**config.mk**
```make
export PLATFORM = ihp-sg13g2
export DESIGN_NAME = op_link_rst_ctrl
export DESIGN_NICKNAME = d
export VERILOG_FILES = /design/src/rtl/op_link_rst_pkg.sv /design/src/rtl/op_link_rst_ctrl_tmr_vote3.sv /design/src/rtl/op_link_rst_ctrl.sv
export SDC_FILE = /design/constraint.sdc
export NUM_CORES = 1
export LEC_CHECK = 0
export BUFFER_PORTS_ARGS = -buffer_cell sg13g2_buf_2
export CAP_MARGIN = 30
export CORE_MARGIN = 17
export CORE_UTILIZATION = 46
export DETAILED_ROUTE_END_ITERATION = 8
export PLACE_DENSITY = 0.68
export SLEW_MARGIN = 20
export SYNTH_ARGS = -nofsm -noshare
export SYNTH_HDL_FRONTEND = slang
export SYNTH_SLANG_ARGS = --single-unit
```
**constraint.sdc**
```tcl
create_clock -name CLK -period 3.9 [get_ports CLK]
set_clock_uncertainty 0.15 [all_clocks]
set_input_delay 0.195 -clock CLK [delete_from_list [all_inputs] [get_ports CLK]]
set_output_delay 0.195 -clock CLK [all_outputs]
set_load 0.05 [all_outputs]
```
**src/rtl/op_link_rst_pkg.sv**
```systemverilog
// rtl/op_link_rst_pkg.sv - shared types, constants and majority helper for the optical-link reset sequencer
package op_link_rst_pkg;

    typedef enum logic [1:0] {
        ST_IDLE   = 2'b00,
        ST_TX_DIS = 2'b01,
        ST_HOLD   = 2'b10,
        ST_WAIT   = 2'b11
    } state_t;

    localparam int RST_CNT_W = 8;
    localparam int MAJ_W     = 64;

    // Callers zero-extend narrower vectors and truncate the result back.
    function automatic logic [MAJ_W-1:0] maj3(
        input logic [MAJ_W-1:0] a,
        input logic [MAJ_W-1:0] b,
        input logic [MAJ_W-1:0] c
    );
        return (a & b) | (a & c) | (b & c);
    endfunction

endpackage

```
**src/rtl/op_link_rst_ctrl_tmr_vote3.sv**
```systemverilog
// rtl/op_link_rst_ctrl_tmr_vote3.sv - parametrised 3-input bitwise majority voter (module tmr_vote3)
module tmr_vote3
    import op_link_rst_pkg::*;
#(
    parameter int W = 1
) (
    input  logic [W-1:0] a,
    input  logic [W-1:0] b,
    input  logic [W-1:0] c,
    output logic [W-1:0] y
);

    assign y = W'(maj3(MAJ_W'(a), MAJ_W'(b), MAJ_W'(c)));

endmodule

```
**src/rtl/op_link_rst_ctrl.sv**
```systemverilog
// rtl/op_link_rst_ctrl.sv - multi-channel TX-disable reset sequencer; OP_LINK_RST_TMR_EN builds a triplicated core
module op_link_rst_ctrl
    import op_link_rst_pkg::*;
#(
    parameter int NCH       = 2,
    parameter int CNT_W     = 12,
    parameter int PULSE_DUR = 4000,
    parameter int HOLDOFF   = 0
) (
    input  logic                 CLK,
    input  logic                 RST,
    input  logic                 STRTUP_OP_RST,
    input  logic [NCH-1:0]       OP_RST,
    output logic [NCH-1:0]       TDIS,
    output logic                 BUSY,
    output logic [RST_CNT_W-1:0] RST_CNT
);

    if (NCH < 1 || NCH > 8) begin : g_chk_nch
        $fatal(1, "op_link_rst_ctrl: NCH out of range 1..8");
    end
    if (PULSE_DUR < 1) begin : g_chk_pd_min
        $fatal(1, "op_link_rst_ctrl: PULSE_DUR must be at least 1");
    end
    if (PULSE_DUR >= (1 << CNT_W)) begin : g_chk_pd_max
        $fatal(1, "op_link_rst_ctrl: PULSE_DUR does not fit in CNT_W");
    end
    if (HOLDOFF < 0 || HOLDOFF >= (1 << CNT_W)) begin : g_chk_ho
        $fatal(1, "op_link_rst_ctrl: HOLDOFF does not fit in CNT_W");
    end

    localparam logic [CNT_W-1:0] PD_VAL   = CNT_W'(PULSE_DUR);
    localparam logic [CNT_W-1:0] HO_VAL   = CNT_W'(HOLDOFF);
    localparam logic [CNT_W-1:0] CNT_ONE  = CNT_W'(1);
    localparam bit               HAS_HOLD = (HOLDOFF != 0);

    state_t                 state_q, state_d;
    logic [CNT_W-1:0]       cnt_q, cnt_d;
    logic [NCH-1:0]         mask_q, mask_d;
    logic [RST_CNT_W-1:0]   rcnt_q, rcnt_d;
    logic                   req;
    logic [NCH-1:0]         chreq;

    assign req   = STRTUP_OP_RST | (|OP_RST);
    assign chreq = {NCH{STRTUP_OP_RST}} | OP_RST;

    // mask is only non-zero in Tx_Dis, so it doubles as the registered TDIS.
    always_comb begin
        state_d = state_q;
        cnt_d   = cnt_q;
        mask_d  = mask_q;
        rcnt_d  = rcnt_q;
        case (state_q)
            ST_IDLE: begin
                if (req) begin
                    state_d = ST_TX_DIS;
                    mask_d  = chreq;
                    cnt_d   = CNT_ONE;
                    if (rcnt_q != {RST_CNT_W{1'b1}}) rcnt_d = rcnt_q + RST_CNT_W'(1);
                end else begin
                    cnt_d = '0;
                end
            end
            ST_TX_DIS: begin
                mask_d = mask_q | chreq;
                if (cnt_q == PD_VAL) begin
                    state_d = HAS_HOLD ? ST_HOLD : ST_WAIT;
                    mask_d  = '0;
                    cnt_d   = CNT_ONE;
                end else begin
                    cnt_d = cnt_q + CNT_ONE;
                end
            end
            ST_HOLD: begin
                if (cnt_q == HO_VAL) state_d = ST_WAIT;
                else                 cnt_d   = cnt_q + CNT_ONE;
            end
            ST_WAIT: begin
                if (!req) begin
                    state_d = ST_IDLE;
                    cnt_d   = '0;
                end
            end
            default: begin
                state_d = ST_IDLE;
                cnt_d   = '0;
                mask_d  = '0;
            end
        endcase
    end

`ifdef OP_LINK_RST_TMR_EN
    (* preserve = 1, keep = 1 *) logic [1:0]           state_r [3];
    (* preserve = 1, keep = 1 *) logic [CNT_W-1:0]     cnt_r   [3];
    (* preserve = 1, keep = 1 *) logic [NCH-1:0]       mask_r  [3];
    (* preserve = 1, keep = 1 *) logic [RST_CNT_W-1:0] rcnt_r  [3];
    logic [1:0] state_v;

    always_ff @(posedge CLK or posedge RST) begin
        if (RST) begin
            for (int i = 0; i < 3; i++) begin
                state_r[i] <= ST_IDLE;
                cnt_r[i]   <= '0;
                mask_r[i]  <= '0;
                rcnt_r[i]  <= '0;
            end
        end else begin
            for (int i = 0; i < 3; i++) begin
                state_r[i] <= state_d;
                cnt_r[i]   <= cnt_d;
                mask_r[i]  <= mask_d;
                rcnt_r[i]  <= rcnt_d;
            end
        end
    end

    tmr_vote3 #(.W(2))         u_vote_state (.a(state_r[0]), .b(state_r[1]), .c(state_r[2]), .y(state_v));
    tmr_vote3 #(.W(CNT_W))     u_vote_cnt   (.a(cnt_r[0]),   .b(cnt_r[1]),   .c(cnt_r[2]),   .y(cnt_q));
    tmr_vote3 #(.W(NCH))       u_vote_mask  (.a(mask_r[0]),  .b(mask_r[1]),  .c(mask_r[2]),  .y(mask_q));
    tmr_vote3 #(.W(RST_CNT_W)) u_vote_rcnt  (.a(rcnt_r[0]),  .b(rcnt_r[1]),  .c(rcnt_r[2]),  .y(rcnt_q));

    assign state_q = state_t'(state_v);
`else
    always_ff @(posedge CLK or posedge RST) begin
        if (RST) begin
            state_q <= ST_IDLE;
            cnt_q   <= '0;
            mask_q  <= '0;
            rcnt_q  <= '0;
        end else begin
            state_q <= state_d;
            cnt_q   <= cnt_d;
            mask_q  <= mask_d;
            rcnt_q  <= rcnt_d;
        end
    end
`endif

    assign TDIS    = mask_q;
    assign BUSY    = (state_q != ST_IDLE);
    assign RST_CNT = rcnt_q;

endmodule
```
**ihp-sg13g2_excerpts/config.mk**
```make
# From ihp-sg13g2/config.mk (excerpt)
# The design's config.mk overrides what is set with ?=.
export DONT_USE_CELLS += \
sg13g2_lgcp_1 \
sg13g2_sighold \
sg13g2_slgcp_1 \
sg13g2_dfrbp_2
export MIN_ROUTING_LAYER    ?= Metal2
export MAX_ROUTING_LAYER    ?= Metal5
```
**ihp-sg13g2_excerpts/tech.lef**
```lef
# From ihp-sg13g2/lef/sg13g2_tech.lef (excerpt)
LAYER Metal2
  TYPE ROUTING ;
  DIRECTION VERTICAL ;
  PITCH 0.48 ;
  WIDTH 0.20 ;
END Metal2
LAYER Metal3
  TYPE ROUTING ;
  DIRECTION HORIZONTAL ;
  PITCH 0.42 ;
  WIDTH 0.20 ;
END Metal3
LAYER Metal4
  TYPE ROUTING ;
  DIRECTION VERTICAL ;
  PITCH 0.48 ;
  WIDTH 0.20 ;
END Metal4
LAYER Metal5
  TYPE ROUTING ;
  DIRECTION HORIZONTAL ;
  PITCH 0.42 ;
  WIDTH 0.20 ;
END Metal5
# From ihp-sg13g2/lef/sg13g2_stdcell.lef (excerpt)
SITE CoreSite
  CLASS CORE ;
  SIZE 0.48 BY 3.78 ;
END CoreSite
```
**ihp-sg13g2_excerpts/setRC.tcl**
```tcl
# From ihp-sg13g2/setRC.tcl (excerpt)
# kohm/um and pF/um, for estimates until the routed wires are extracted.
set_layer_rc -layer Metal2 -resistance 2.53519E-03 -capacitance 1.69121E-04
set_layer_rc -layer Metal3 -resistance 1.54329E-03 -capacitance 1.82832E-04
set_layer_rc -layer Metal4 -resistance 6.31424E-04 -capacitance 1.66454E-04
set_layer_rc -layer Metal5 -resistance 6.84051E-04 -capacitance 8.57431E-05
set_wire_rc -signal -resistance 2.07259E-03 -capacitance 1.73072E-04
set_wire_rc -clock -resistance 2.48603E-03 -capacitance 1.44812E-04
```
**ihp-sg13g2_excerpts/cells.lib**
```liberty
/* An excerpt, not the whole library; the values are those that the flow read. It holds, for a
   selection of cell families, the type with the most instances after synthesis of the first run.
   Some cells of the worst setup path after synthesis of the first run are included. Some of that
   path's arcs have their delay table, with only the index points near the path's slews and loads.
   Further tables are examples, with their first few index points only. Everything else is left out.
   */
/* ihp-sg13g2/lib/sg13g2_stdcell_typ_1p20V_25C.lib */
library (sg13g2_stdcell_typ_1p20V_25C) {
  delay_model : table_lookup;
  capacitive_load_unit (1,pf);
  leakage_power_unit : "1pW";
  time_unit : "1ns";
  voltage_unit : "1V";
  nom_temperature : 25;
  nom_voltage : 1.2;
  operating_conditions (sg13g2_stdcell_typ_1p20V_25C) {
    process : 1;
    temperature : 25;
    voltage : 1.2;
  }
  lu_table_template (TIMING_DELAY_7x7ds1) {
    variable_1 : input_net_transition;
    variable_2 : total_output_net_capacitance;
  }
  power_lut_template (passive_POWER_7x1ds1) {
    variable_1 : input_transition_time;
  }
  cell (sg13g2_a21oi_1) {
    area : 9.072;
    cell_leakage_power : 114.477;
    pin (Y) {
      direction : "output";
      function : "!((A1*A2)+B1)";
    }
    pin (A1) {
      direction : "input";
      capacitance : 0.00301392;
    }
    pin (A2) {
      direction : "input";
      capacitance : 0.00304949;
    }
    pin (B1) {
      direction : "input";
      capacitance : 0.00287829;
    }
  }
  cell (sg13g2_and4_1) {
    area : 14.5152;
    pin (X) {
      direction : "output";
      function : "(A*B*C*D)";
      timing () {
        related_pin : "C";
        timing_sense : positive_unate;
        timing_type : combinational;
        cell_rise (TIMING_DELAY_7x7ds1) {
          index_1 ("0.0966, 0.174");
          index_2 ("0.001, 0.0234");
          values ( \
            "0.163985, 0.247489", \
            "0.185561, 0.270213" \
          );
        }
      }
    }
    pin (A) {
      direction : "input";
      capacitance : 0.00236977;
    }
    pin (B) {
      direction : "input";
      capacitance : 0.00249579;
    }
    pin (C) {
      direction : "input";
      capacitance : 0.00249119;
    }
    pin (D) {
      direction : "input";
      capacitance : 0.00249915;
    }
  }
  cell (sg13g2_buf_1) {
    area : 7.2576;
    pin (X) {
      direction : "output";
      function : "A";
      timing () {
        related_pin : "A";
        timing_sense : positive_unate;
        timing_type : combinational;
        cell_rise (TIMING_DELAY_7x7ds1) {
          index_1 ("0.0186, 0.0966");
          index_2 ("0.001, 0.0234, 0.039");
          values ( \
            "0.0497009, 0.115315, 0.158891", \
            "0.0829743, 0.149228, 0.192875" \
          );
        }
      }
    }
    pin (A) {
      direction : "input";
      capacitance : 0.00226339;
    }
  }
  cell (sg13g2_dfrbpq_1) {
    area : 48.9888;
    cell_leakage_power : 510.516;
    pin (Q) {
      direction : "output";
      function : "IQ";
    }
    pin (CLK) {
      direction : "input";
      capacitance : 0.00276968;
      internal_power () {
        rise_power (passive_POWER_7x1ds1) {
          index_1 ("0.0186, 0.0966");
          values ( \
            "0.0110468, 0.0106605" \
          );
        }
      }
    }
    pin (D) {
      direction : "input";
      capacitance : 0.00141962;
    }
    pin (RESET_B) {
      direction : "input";
      capacitance : 0.00508666;
    }
    ff (IQ,IQN) {
      clear : "RESET_B'";
      clocked_on : "CLK";
      next_state : "D";
    }
  }
  cell (sg13g2_mux2_1) {
    area : 18.144;
    pin (X) {
      direction : "output";
      function : "(!S*A0)+(S*A1)";
      timing () {
        related_pin : "A0";
        timing_sense : positive_unate;
        timing_type : combinational;
        cell_fall (TIMING_DELAY_7x7ds1) {
          index_1 ("0.0186, 0.0966, 0.174");
          index_2 ("0.001, 0.0234, 0.039");
          values ( \
            "0.0971854, 0.171616, 0.209093", \
            "0.128783, 0.204304, 0.241968", \
            "0.152721, 0.23051, 0.268471" \
          );
        }
      }
    }
    pin (A0) {
      direction : "input";
      capacitance : 0.00278055;
    }
    pin (A1) {
      direction : "input";
      capacitance : 0.00288461;
    }
    pin (S) {
      direction : "input";
      capacitance : 0.00505031;
    }
  }
  cell (sg13g2_nor2_1) {
    area : 7.2576;
    cell_leakage_power : 82.9235;
    pin (Y) {
      direction : "output";
      function : "!(A+B)";
    }
    pin (A) {
      direction : "input";
      capacitance : 0.00304068;
    }
    pin (B) {
      direction : "input";
      capacitance : 0.00291906;
    }
  }
  cell (sg13g2_nor4_2) {
    area : 21.7728;
    pin (Y) {
      direction : "output";
      function : "!(A+B+C+D)";
      timing () {
        related_pin : "A";
        timing_sense : negative_unate;
        timing_type : combinational;
        cell_rise (TIMING_DELAY_7x7ds1) {
          index_1 ("0.0186, 0.0966");
          index_2 ("0.001, 0.0468, 0.078");
          values ( \
            "0.111204, 0.386114, 0.570494", \
            "0.13666, 0.41212, 0.597162" \
          );
        }
      }
    }
    pin (A) {
      direction : "input";
      capacitance : 0.00575888;
    }
    pin (B) {
      direction : "input";
      capacitance : 0.00571716;
    }
    pin (C) {
      direction : "input";
      capacitance : 0.00567206;
    }
    pin (D) {
      direction : "input";
      capacitance : 0.00553397;
    }
  }
}
```
## The excerpt's cells in the synthesized netlist of the first run

Instances and area:

| library cell | count | total area (um^2) |
|---|---|---|
| dfrbpq_1 | 24 | 1175.7 |
| nor2_1 | 20 | 145.2 |
| a21oi_1 | 13 | 117.9 |
| and4_1 | 6 | 87.1 |
| mux2_1 | 4 | 72.6 |
| buf_1 | 3 | 21.8 |
| nor4_2 | 1 | 21.8 |
| types not in the excerpt (22) | 84 | 852.7 |
| all cells | 155 | 2494.8 |

## Slew, load and delay along the worst setup path after synthesis of the first run

OpenSTA, ideal clock, no wires.

- Path kind: reg-to-reg
- Clock arrival at the launching flip-flop: 0.0000 ns

Arc by arc:

| library cell | pins | transitions | slew at the input (ns) | output load (pF) | cell delay (ns) |
|---|---|---|---|---|---|
| dfrbpq_1 | CLK to Q | rise to fall | 0.0000 | 0.0196 | 0.1907 |
| nor4_2 | A to Y | fall to rise | 0.0677 | 0.0056 | 0.1552 |
| and4_1 | C to X | rise to rise | 0.1142 | 0.0023 | 0.1737 |
| buf_1 | A to X | rise to rise | 0.0368 | 0.0183 | 0.1082 |
| a21o_1 | A2 to X | rise to rise | 0.0836 | 0.0087 | 0.1368 |
| buf_8 | A to X | rise to rise | 0.0545 | 0.0276 | 0.0838 |
| nor4_1 | B to Y | rise to fall | 0.0288 | 0.0027 | 0.0387 |
| mux2_1 | A0 to X | fall to fall | 0.0331 | 0.0014 | 0.1045 |

- Arrival time: 0.9916 ns
- Required time: 3.6281 ns
- Slack: 2.6365 ns

==> impl_summary.md, run 1 <==
Yosys
The xor and xnor area share after synthesis is just over 4%. For this run, the number of Yosys warnings is 1. After synthesis, the share of cell area in mux cells is 2.91%. By area the synthesized netlist is led by dfrbpq_1, nor2_1, a21oi_1, nand3_1, and4_1. Summing the sequential cell areas from Yosys gives approximately 47% of the chip area.

The number of nets in the synthesized netlist is 160. In the synthesized netlist, the number of instances is around 160. Each instance of the synthesized netlist takes up on average 16.1 um^2. The number of unique standard cell types used by synthesis is 29. The post-synthesis cell type with the largest combined area is dfrbpq_1. Summing the areas of all compound-gate instances in the mapped netlist gives 12.9% of the synthesized area. The top cell type's share of synthesized area is 47.1%. In this run the cell area of the synthesized design comes to 2490 um^2.

Of the total synthesized cell area, the portion taken by AND, OR, NAND and NOR gates is ~28%. The largest family of logic cells by synthesized area is simple AND/OR/NAND/NOR gates. Synthesis inferred 24 register bits.

Placement
Routability-driven placement finished with a final weighted congestion of 0.493. Buffers placed on the I/O ports in this run total 15. The placed instances occupy a cell area of 2610 um^2. Summed over all nets, the half-perimeter wirelength after detailed placement is 3120 um.

CTS
The TritonCTS clock tree is done. The count of hold-fix buffers inserted at cts is 0. The clock transition time at the flip-flop clock pins of the worst setup and hold paths is 50 ps. After clock tree synthesis, the setup repair step added 0 buffers. The tree built by TritonCTS fans out to 24 sinks. The cell sitting at the root of the clock tree is a buf_4. The number of instances resized during post-cts repair is 0. The maximum count of clock buffers along a single path is 2. The maximum level of the CTS H-tree is 2. At the later pin of the worst-skew pair, clock insertion delay measures 190 ps.

Clock tree synthesis inserted a total of 5 buffers.

Global routing
Entering global routing, the biggest net connects 9 pins. The initial antenna violation count is 0. The number of global-route vias before repair came to 1179. The total grt overflow is 0. The first-pass GRT wire length is between 6000 and 7000 um. Global routing used 5.24% of the available tracks.

Power
The net switching component of the power is 189 uW. The worst ir drop on vdd is 1.21 mV. Combinational logic is responsible for 23.8% of the overall power. The internal power contribution is 505 uW. Of the total power, the share spent switching nets is 27.2%. The leakage power summed over all cells is 0.156 uW.

The clock network accounts for 14.0% of the total power. The register share of total power is about 62%. The power per unit of standard cell area is 259 nW/um^2. The total power draw is about 690 uW.

Run
Max-cap violations in this run came to 0.

Drt
After detailed routing, the average wire length per cell comes to roughly 23 um. Dividing the detail-routed via count by the number of cells gives 6.57. The wire length reported by the detailed router is ~4000 um.

Wire segments on Metal3 add up to 1740 um in the final route. For this block, the via count after detailed routing is 1150. The number of antenna-violating nets in the routed design is 0. Wire segments on Metal4 add up to between 150 and 200 um in the final route. The count of routing violations after the opening detailed-route iteration is 83. For this block, wires on Metal2 add up to 2100 um. The number of DRC violations after detailed routing is 0. The number of iterations in the first detailed-routing pass is 4.

Floorplan
The die is 108 um wide. The floorplan step defined a core boundary enclosing 4960 um^2. The floorplan step defined a die boundary enclosing 11600 um^2. The die height is 108 um. In this run the count of I/O pins placed on the die edge is 16. The starting utilization of the core area is 50.3%. After floorplanning, the core was divided into 18 placement rows. During tapcell insertion the tool placed 0 well taps.

Min path
The worst hold path was traced through 4 stages. The worst hold path terminates at state_q[0]. The hold path startpoint is OP_RST[0].

The class of the tightest hold or removal check is input pin to register.

Worst setup path
The setup slack of the worst register-to-register path is 2400 ps. The critical-path maximum fanout is 8. The critical path launch point type is a register. Data on the critical path arrives at its endpoint at 1420 ps.

The critical path class is register to register. The capturing point of the worst reg2reg path is cnt_q[2]. STA classifies the critical path endpoint as a register. The number of cells on the worst reg-to-reg path is 7. The data required time of the critical path is around 3800 ps.

In this run the critical register-to-register path is launched from cnt_q[2].

Outcome
The flow ran to the end, and the final reports show no timing, DRC or antenna violations.

Layout
The post-route netlist has 13.1% of its cells at a drive strength greater than 1. For this run, the post-layout net count is around 180. The number of antenna diodes in the final layout is 0. Relative to the synthesized area, the layout overhead comes to 7.35%.

In the layout the commonest cells are dfrbpq_1, nor2_1, buf_2, a21oi_1. The most common cell after layout, fill and taps aside is dfrbpq_1. Cells fill 53.9% of the core in the end. The finished cells cover roughly 2700 um^2.

Timing
Adding up every negative setup slack in the final design gives 0 ps. The count of final setup violators is 0. Timing would allow up to 0.668 GHz.

The number of max-fanout violations in the final report is 0. At the pin with the least slew margin, the transition time is 263 ps. Setup repair after global routing left no endpoint under its margin. After layout, the worst path uses about two fifths of the clock period. The final count of hold timing violations was 0. The shortest period the worst path allows is 1500 ps. The max-slew violation count was 0. Headroom to the max-slew limit came out at 89.5%. Hold is met by about 140 ps.
critical path: stages (launching register included):
cell and delay, ps:
dfrbpq_1 210, or4_1 220, nor3_2 120, buf_1 170, a21o_1 140, buf_1 160, or3_1 130, a21oi_1 60
through the flow:
step,std cells,worst slack (ps)
after floorplan,155,2640
after global placement,170,2480
after detailed placement,170,2440
after CTS,175,2420
after global routing,175,2300
final,175,2400
power groups by stage:
stage / clock network, uW / logic (uW) / registers, uW
2_1_floorplan: 0 / 106 / 457
3_3_place_gp: 0 / 163 / 433
3_5_place_dp: 0 / 165 / 436
4_1_cts: 99.7 / 166 / 432
5_1_grt: 109 / 183 / 437
6_report: 97.0 / 165 / 432
sequential cells by signal, indices dropped and copies added (netlist names):
register  count
TDIS          2
cnt_q        12
state_q       2
RST_CNT       8
worst max path at each step:
stage                     depth (start not counted)  startpoint  slack (ps)   endpoint
final                                             7    cnt_q[2]        2400   cnt_q[2]
after detailed placement                          7    cnt_q[2]        2440   cnt_q[2]
after CTS                                         7    cnt_q[2]        2420   cnt_q[2]
after floorplan                                   7    cnt_q[8]        2640  cnt_q[11]
after global placement                            7    cnt_q[2]        2480   cnt_q[2]
after global routing                              7    cnt_q[2]        2300  cnt_q[10]
routing by layer:
metal,vias up,part of all wire (%),track usage [%]
Metal2,512,52,13.6
Metal4,0,4.4,0
Metal1,608,-,-
Metal5,-,0,0
Metal3,30,43,8.01
layout make-up:
class	count	area [um^2]
clock buffers	5	72.6
repair buffers	21	180
multi-input cells	115	1200
inverters	10	54.4
fillers	270	2290
flip-flops and latches	24	1180
kinds of logic after synthesis:
group	count (synthesis)
AO/OA/AOI/OAI	31
XOR/XNOR	7
buffers and inverters	16
flip-flops	24
multiplexers	4
AND/OR/NAND/NOR	73
cells in the mapped netlist:
cell      instances
or3_1             3
nand2_1          10
a22oi_1           1
o21ai_1           8
xor2_1            1
nand4_1           3
buf_1             3
a21o_1            5
buf_2             1
and4_1            6
buf_8             1
a221oi_1          4
and2_1            6
nand3_1          10
and3_1            2
or4_1             1
xnor2_1           6
nor2_1           20
dfrbpq_1         24
nand2b_1          4
nor4_2            1
nor3_2            2
mux2_1            4
nor3_1            3
buf_4             1
a21oi_1          13
nor4_1            1
inv_1            10
nor2b_1           1
Power figures use the tool's default switching activity.
==> run 2: changes to the inputs <==
--- a/config.mk
+++ b/config.mk
@@ -10,7 +10,7 @@
 export CORE_MARGIN = 17
 export CORE_UTILIZATION = 46
 export DETAILED_ROUTE_END_ITERATION = 8
-export PLACE_DENSITY = 0.68
+export PLACE_DENSITY = 0.71
 export SLEW_MARGIN = 20
 export SYNTH_ARGS = -nofsm -noshare
 export SYNTH_HDL_FRONTEND = slang
==> constraint.sdc (replaced) <==
create_clock -name CLK -period 1.35 [get_ports CLK]
set_clock_uncertainty 0.15 [all_clocks]
set_input_delay 0.0675 -clock CLK [delete_from_list [all_inputs] [get_ports CLK]]
set_output_delay 0.0675 -clock CLK [all_outputs]
set_load 0.05 [all_outputs]
==> impl_summary.md, run 2 (synthesis gave the netlist of run 1 again) <==
Floorplan
The top-level port count is 16 (unchanged). The die width is 108 um (unchanged). The cell row count is 18 (unchanged). The number of well taps is 0 (unchanged). The die height is 108 um (unchanged). The starting utilization of the core area is 50.3% (unchanged). The floorplan core area was 4960 um^2 (unchanged). The die area was 11600 um^2 (unchanged).

Global routing
The initial antenna violation count is 0 (unchanged). The first-pass GRT wire length is 7060 um (+5.2%). The total grt overflow is 0 (unchanged). The number of global-route vias before repair came to 1203 (+2.0%). The maximum number of pins on one net before global-route repair was 9 (unchanged). The total global-route track usage is 5.55% (+0.30 points).

Power
The switching portion of total power was 27.9% (+0.70 points). The internal power contribution is 1530 uW (+200%). The worst ir drop on vdd is 17.5 mV (+1300%). The power per unit of standard cell area came to 745 nW/um^2 (+190%). The leakage power summed over all cells is 0.144 uW (-7.2%). The register share of total power is 58.0% (-4.3 points). The relative contribution of combinational cells to total power is 28.3% (+4.5 points). The net switching component of the power came to 592 uW (+210%). The clock network power share is 13.7% (-0.3 points).

Layout
The top register by number of flip-flops is cnt_q. The area of all sequential standard cells was 1180 um^2 (+0.62%). In the layout the commonest cells are dfrbpq_1, nor2_1, buf_1, buf_2, a21oi_1.

The proportion of layout cells with a drive suffix above 1 is 17.6% (+4.5 points). The total of fill cells in the finished design was 280 (+3.7%). The number of inserted diodes is 0 (unchanged). The count of nets after finishing is 200 (+9.9%). The number of flip-flops in the largest register is 12 (unchanged). Compared with the post-synthesis result, the final layout area differs by 14.1%. The multi-input combinational cell area is 1200 um^2 (+0.76%).

Timing
The post-route worst setup slack was 33.3 ps (-2370 ps). The count of final setup violators is 0 (unchanged). The worst hold slack after final layout is 10.3 ps (-134 ps). The actual slew at the worst max-slew pin is 256 ps (-7.47 ps).

Setup repair after global routing could not meet its margin everywhere. The max-slew violation count is 0 (unchanged). The ratio of final minimum period to clock period is 97.5% (+59 points). The worst slew margin relative to its limit is 89.8% (+0.30 points).

The number of max-fanout violations in the final report was 0 (unchanged). The setup TNS was 0 ps (unchanged). The fmax came to 0.759 GHz (+14%).

The final count of hold timing violations was 0 (unchanged). The shortest period the worst path allows is 1320 ps (-180 ps).

Placement
The number of buffer cells added on primary ports is 15 (unchanged). The setup slack after placement came to -34.6 ps (-2470 ps). The HPWL after detailed placement was 3300 um (+5.7%). The final weighted congestion in routability-driven placement is 0.503 (+2.0%).

CTS
TritonCTS built the clock tree. The count of hold-fix buffers inserted at cts is 0 (unchanged). The total clock sinks is 24 (unchanged). The number of buffers inserted during clock tree synthesis is 5 (unchanged). The clock transition time at the flip-flop clock pins of the worst setup and hold paths is 50 ps (about the same). The maximum level of the CTS H-tree was 2 (unchanged). The root buffer cell is buf_4. The maximum count of clock buffers along a single path is 2 (unchanged). The clock insertion delay at the later pin of the skew report was 190 ps (about the same).

Worst setup path
The data required time of the critical path is 1280 ps (-2540 ps). The category of the worst setup path capture point is a register. The critical-path maximum fanout is 7 (-1). The critical path arrival is 1250 ps (-170 ps). STA classifies the critical path startpoint as a register. The critical path in this run is classified as register to register.

On the critical path the largest part of the delay comes from simple AND/OR/NAND/NOR gates. The signal on the critical path passes through or4_1, nor3_2, buf_2, nand4_1, a21oi_1, nor2_1. The cell at the slowest stage of the critical path is or4_1.

The sum of buffers and inverters on the critical path was 1 (-1). The largest incremental delay on the critical path is 210 ps (about the same).

Drt
The total vias in the final route came to 1239 (+7.7%). The number of iterations in the first detailed-routing pass is 4 (unchanged). The routed length per placed instance is 22.5 um (-1.9%). The number of DRC violations after detailed routing is 0 (unchanged). The detail-routed via count per cell came to 6.42 (-2.3%). The count of routing violations after the opening detailed-route iteration came to 103 (+24%). The wire length reported by the detailed router is 4350 um (+8.2%).

The number of antenna-violating nets in the routed design came to 0 (unchanged).

Outcome
The flow ran to the end, and the final reports show no timing, DRC or antenna violations.

Min path
The class of the tightest hold or removal check is input pin to register.

Run
The reported max-cap violation count was 0 (unchanged).
-- run 2: path summary, 6_finish.rpt --
check | from | endpoint | slack (ps) | depth (start not counted)
setup / recovery | cnt_q[3] | TDIS[0] | 30 | 6
hold / removal | OP_RST[1] | TDIS[0] | 10 | 4
setup reg to reg | cnt_q[3] | TDIS[0] | 30 | 6
hold reg to reg | RST_CNT[3] | RST_CNT[3] | 150 | 1
max in group asynchronous | RST | cnt_q[5] | 650 | 3
min in group asynchronous | RST | TDIS[0] | 100 | 2
-- run 2: worst reg2reg max path, stage by stage (launching register included) --
cell and delay, ps:
dfrbpq_2 200, or4_1 210, nor3_2 140, buf_2 150
nand4_1 200, a21oi_1 120, nor2_1 40
-- run 2: per-layer routing --
metal   track usage [%]  vias to the layer above  routed length [um]  share of wire (%)
Metal4            0.127                        0                 191                4.4
Metal2             13.8                      557                2290                 53
Metal1                -                      639                   -                  -
Metal5                0                        -                   0                  0
Metal3             8.85                       43                1860                 43
-- run 2: power by group through the flow --
stage	Sequential, uW	Combinational, uW	Clock, uW
4_1_cts	1230	540	300
3_3_place_gp	1230	523	0
6_report	1230	601	291
2_1_floorplan	1320	306	0
3_5_place_dp	1240	537	0
5_1_grt	1240	656	326
-- run 2: per-stage QoR --
| stage | instances | utilization, % | total power (uW) | instance area (um^2) |
|---|---|---|---|---|
| 6_report | 193 | 57.3 | 2120 | 2850 |
| 5_1_grt | 193 | 57.3 | 2220 | 2850 |
| 4_1_cts | 185 | 55.5 | 2070 | 2750 |
| 3_5_place_dp | 180 | 54.0 | 1770 | 2680 |
| 3_3_place_gp | 180 | 54.0 | 1750 | 2680 |
| 2_1_floorplan | 155 | - | 1630 | 2490 |
-- run 2: area by class of cell --
type | count | share of cell area (%)
repair buffers | 39 | 11.7
clock buffers | 5 | 2.55
multi-input cells | 115 | 42.3
flip-flops and latches | 24 | 41.6
inverters | 10 | 1.91
-- run 2: repair_timing --
action | CTS | global route
gates resized for setup | 1 | 8
pin swaps | 1 | 12
endpoints found under the setup margin | 3 | 16
hold endpoints to repair | 0 | 0
setup buffers | 0 | 8
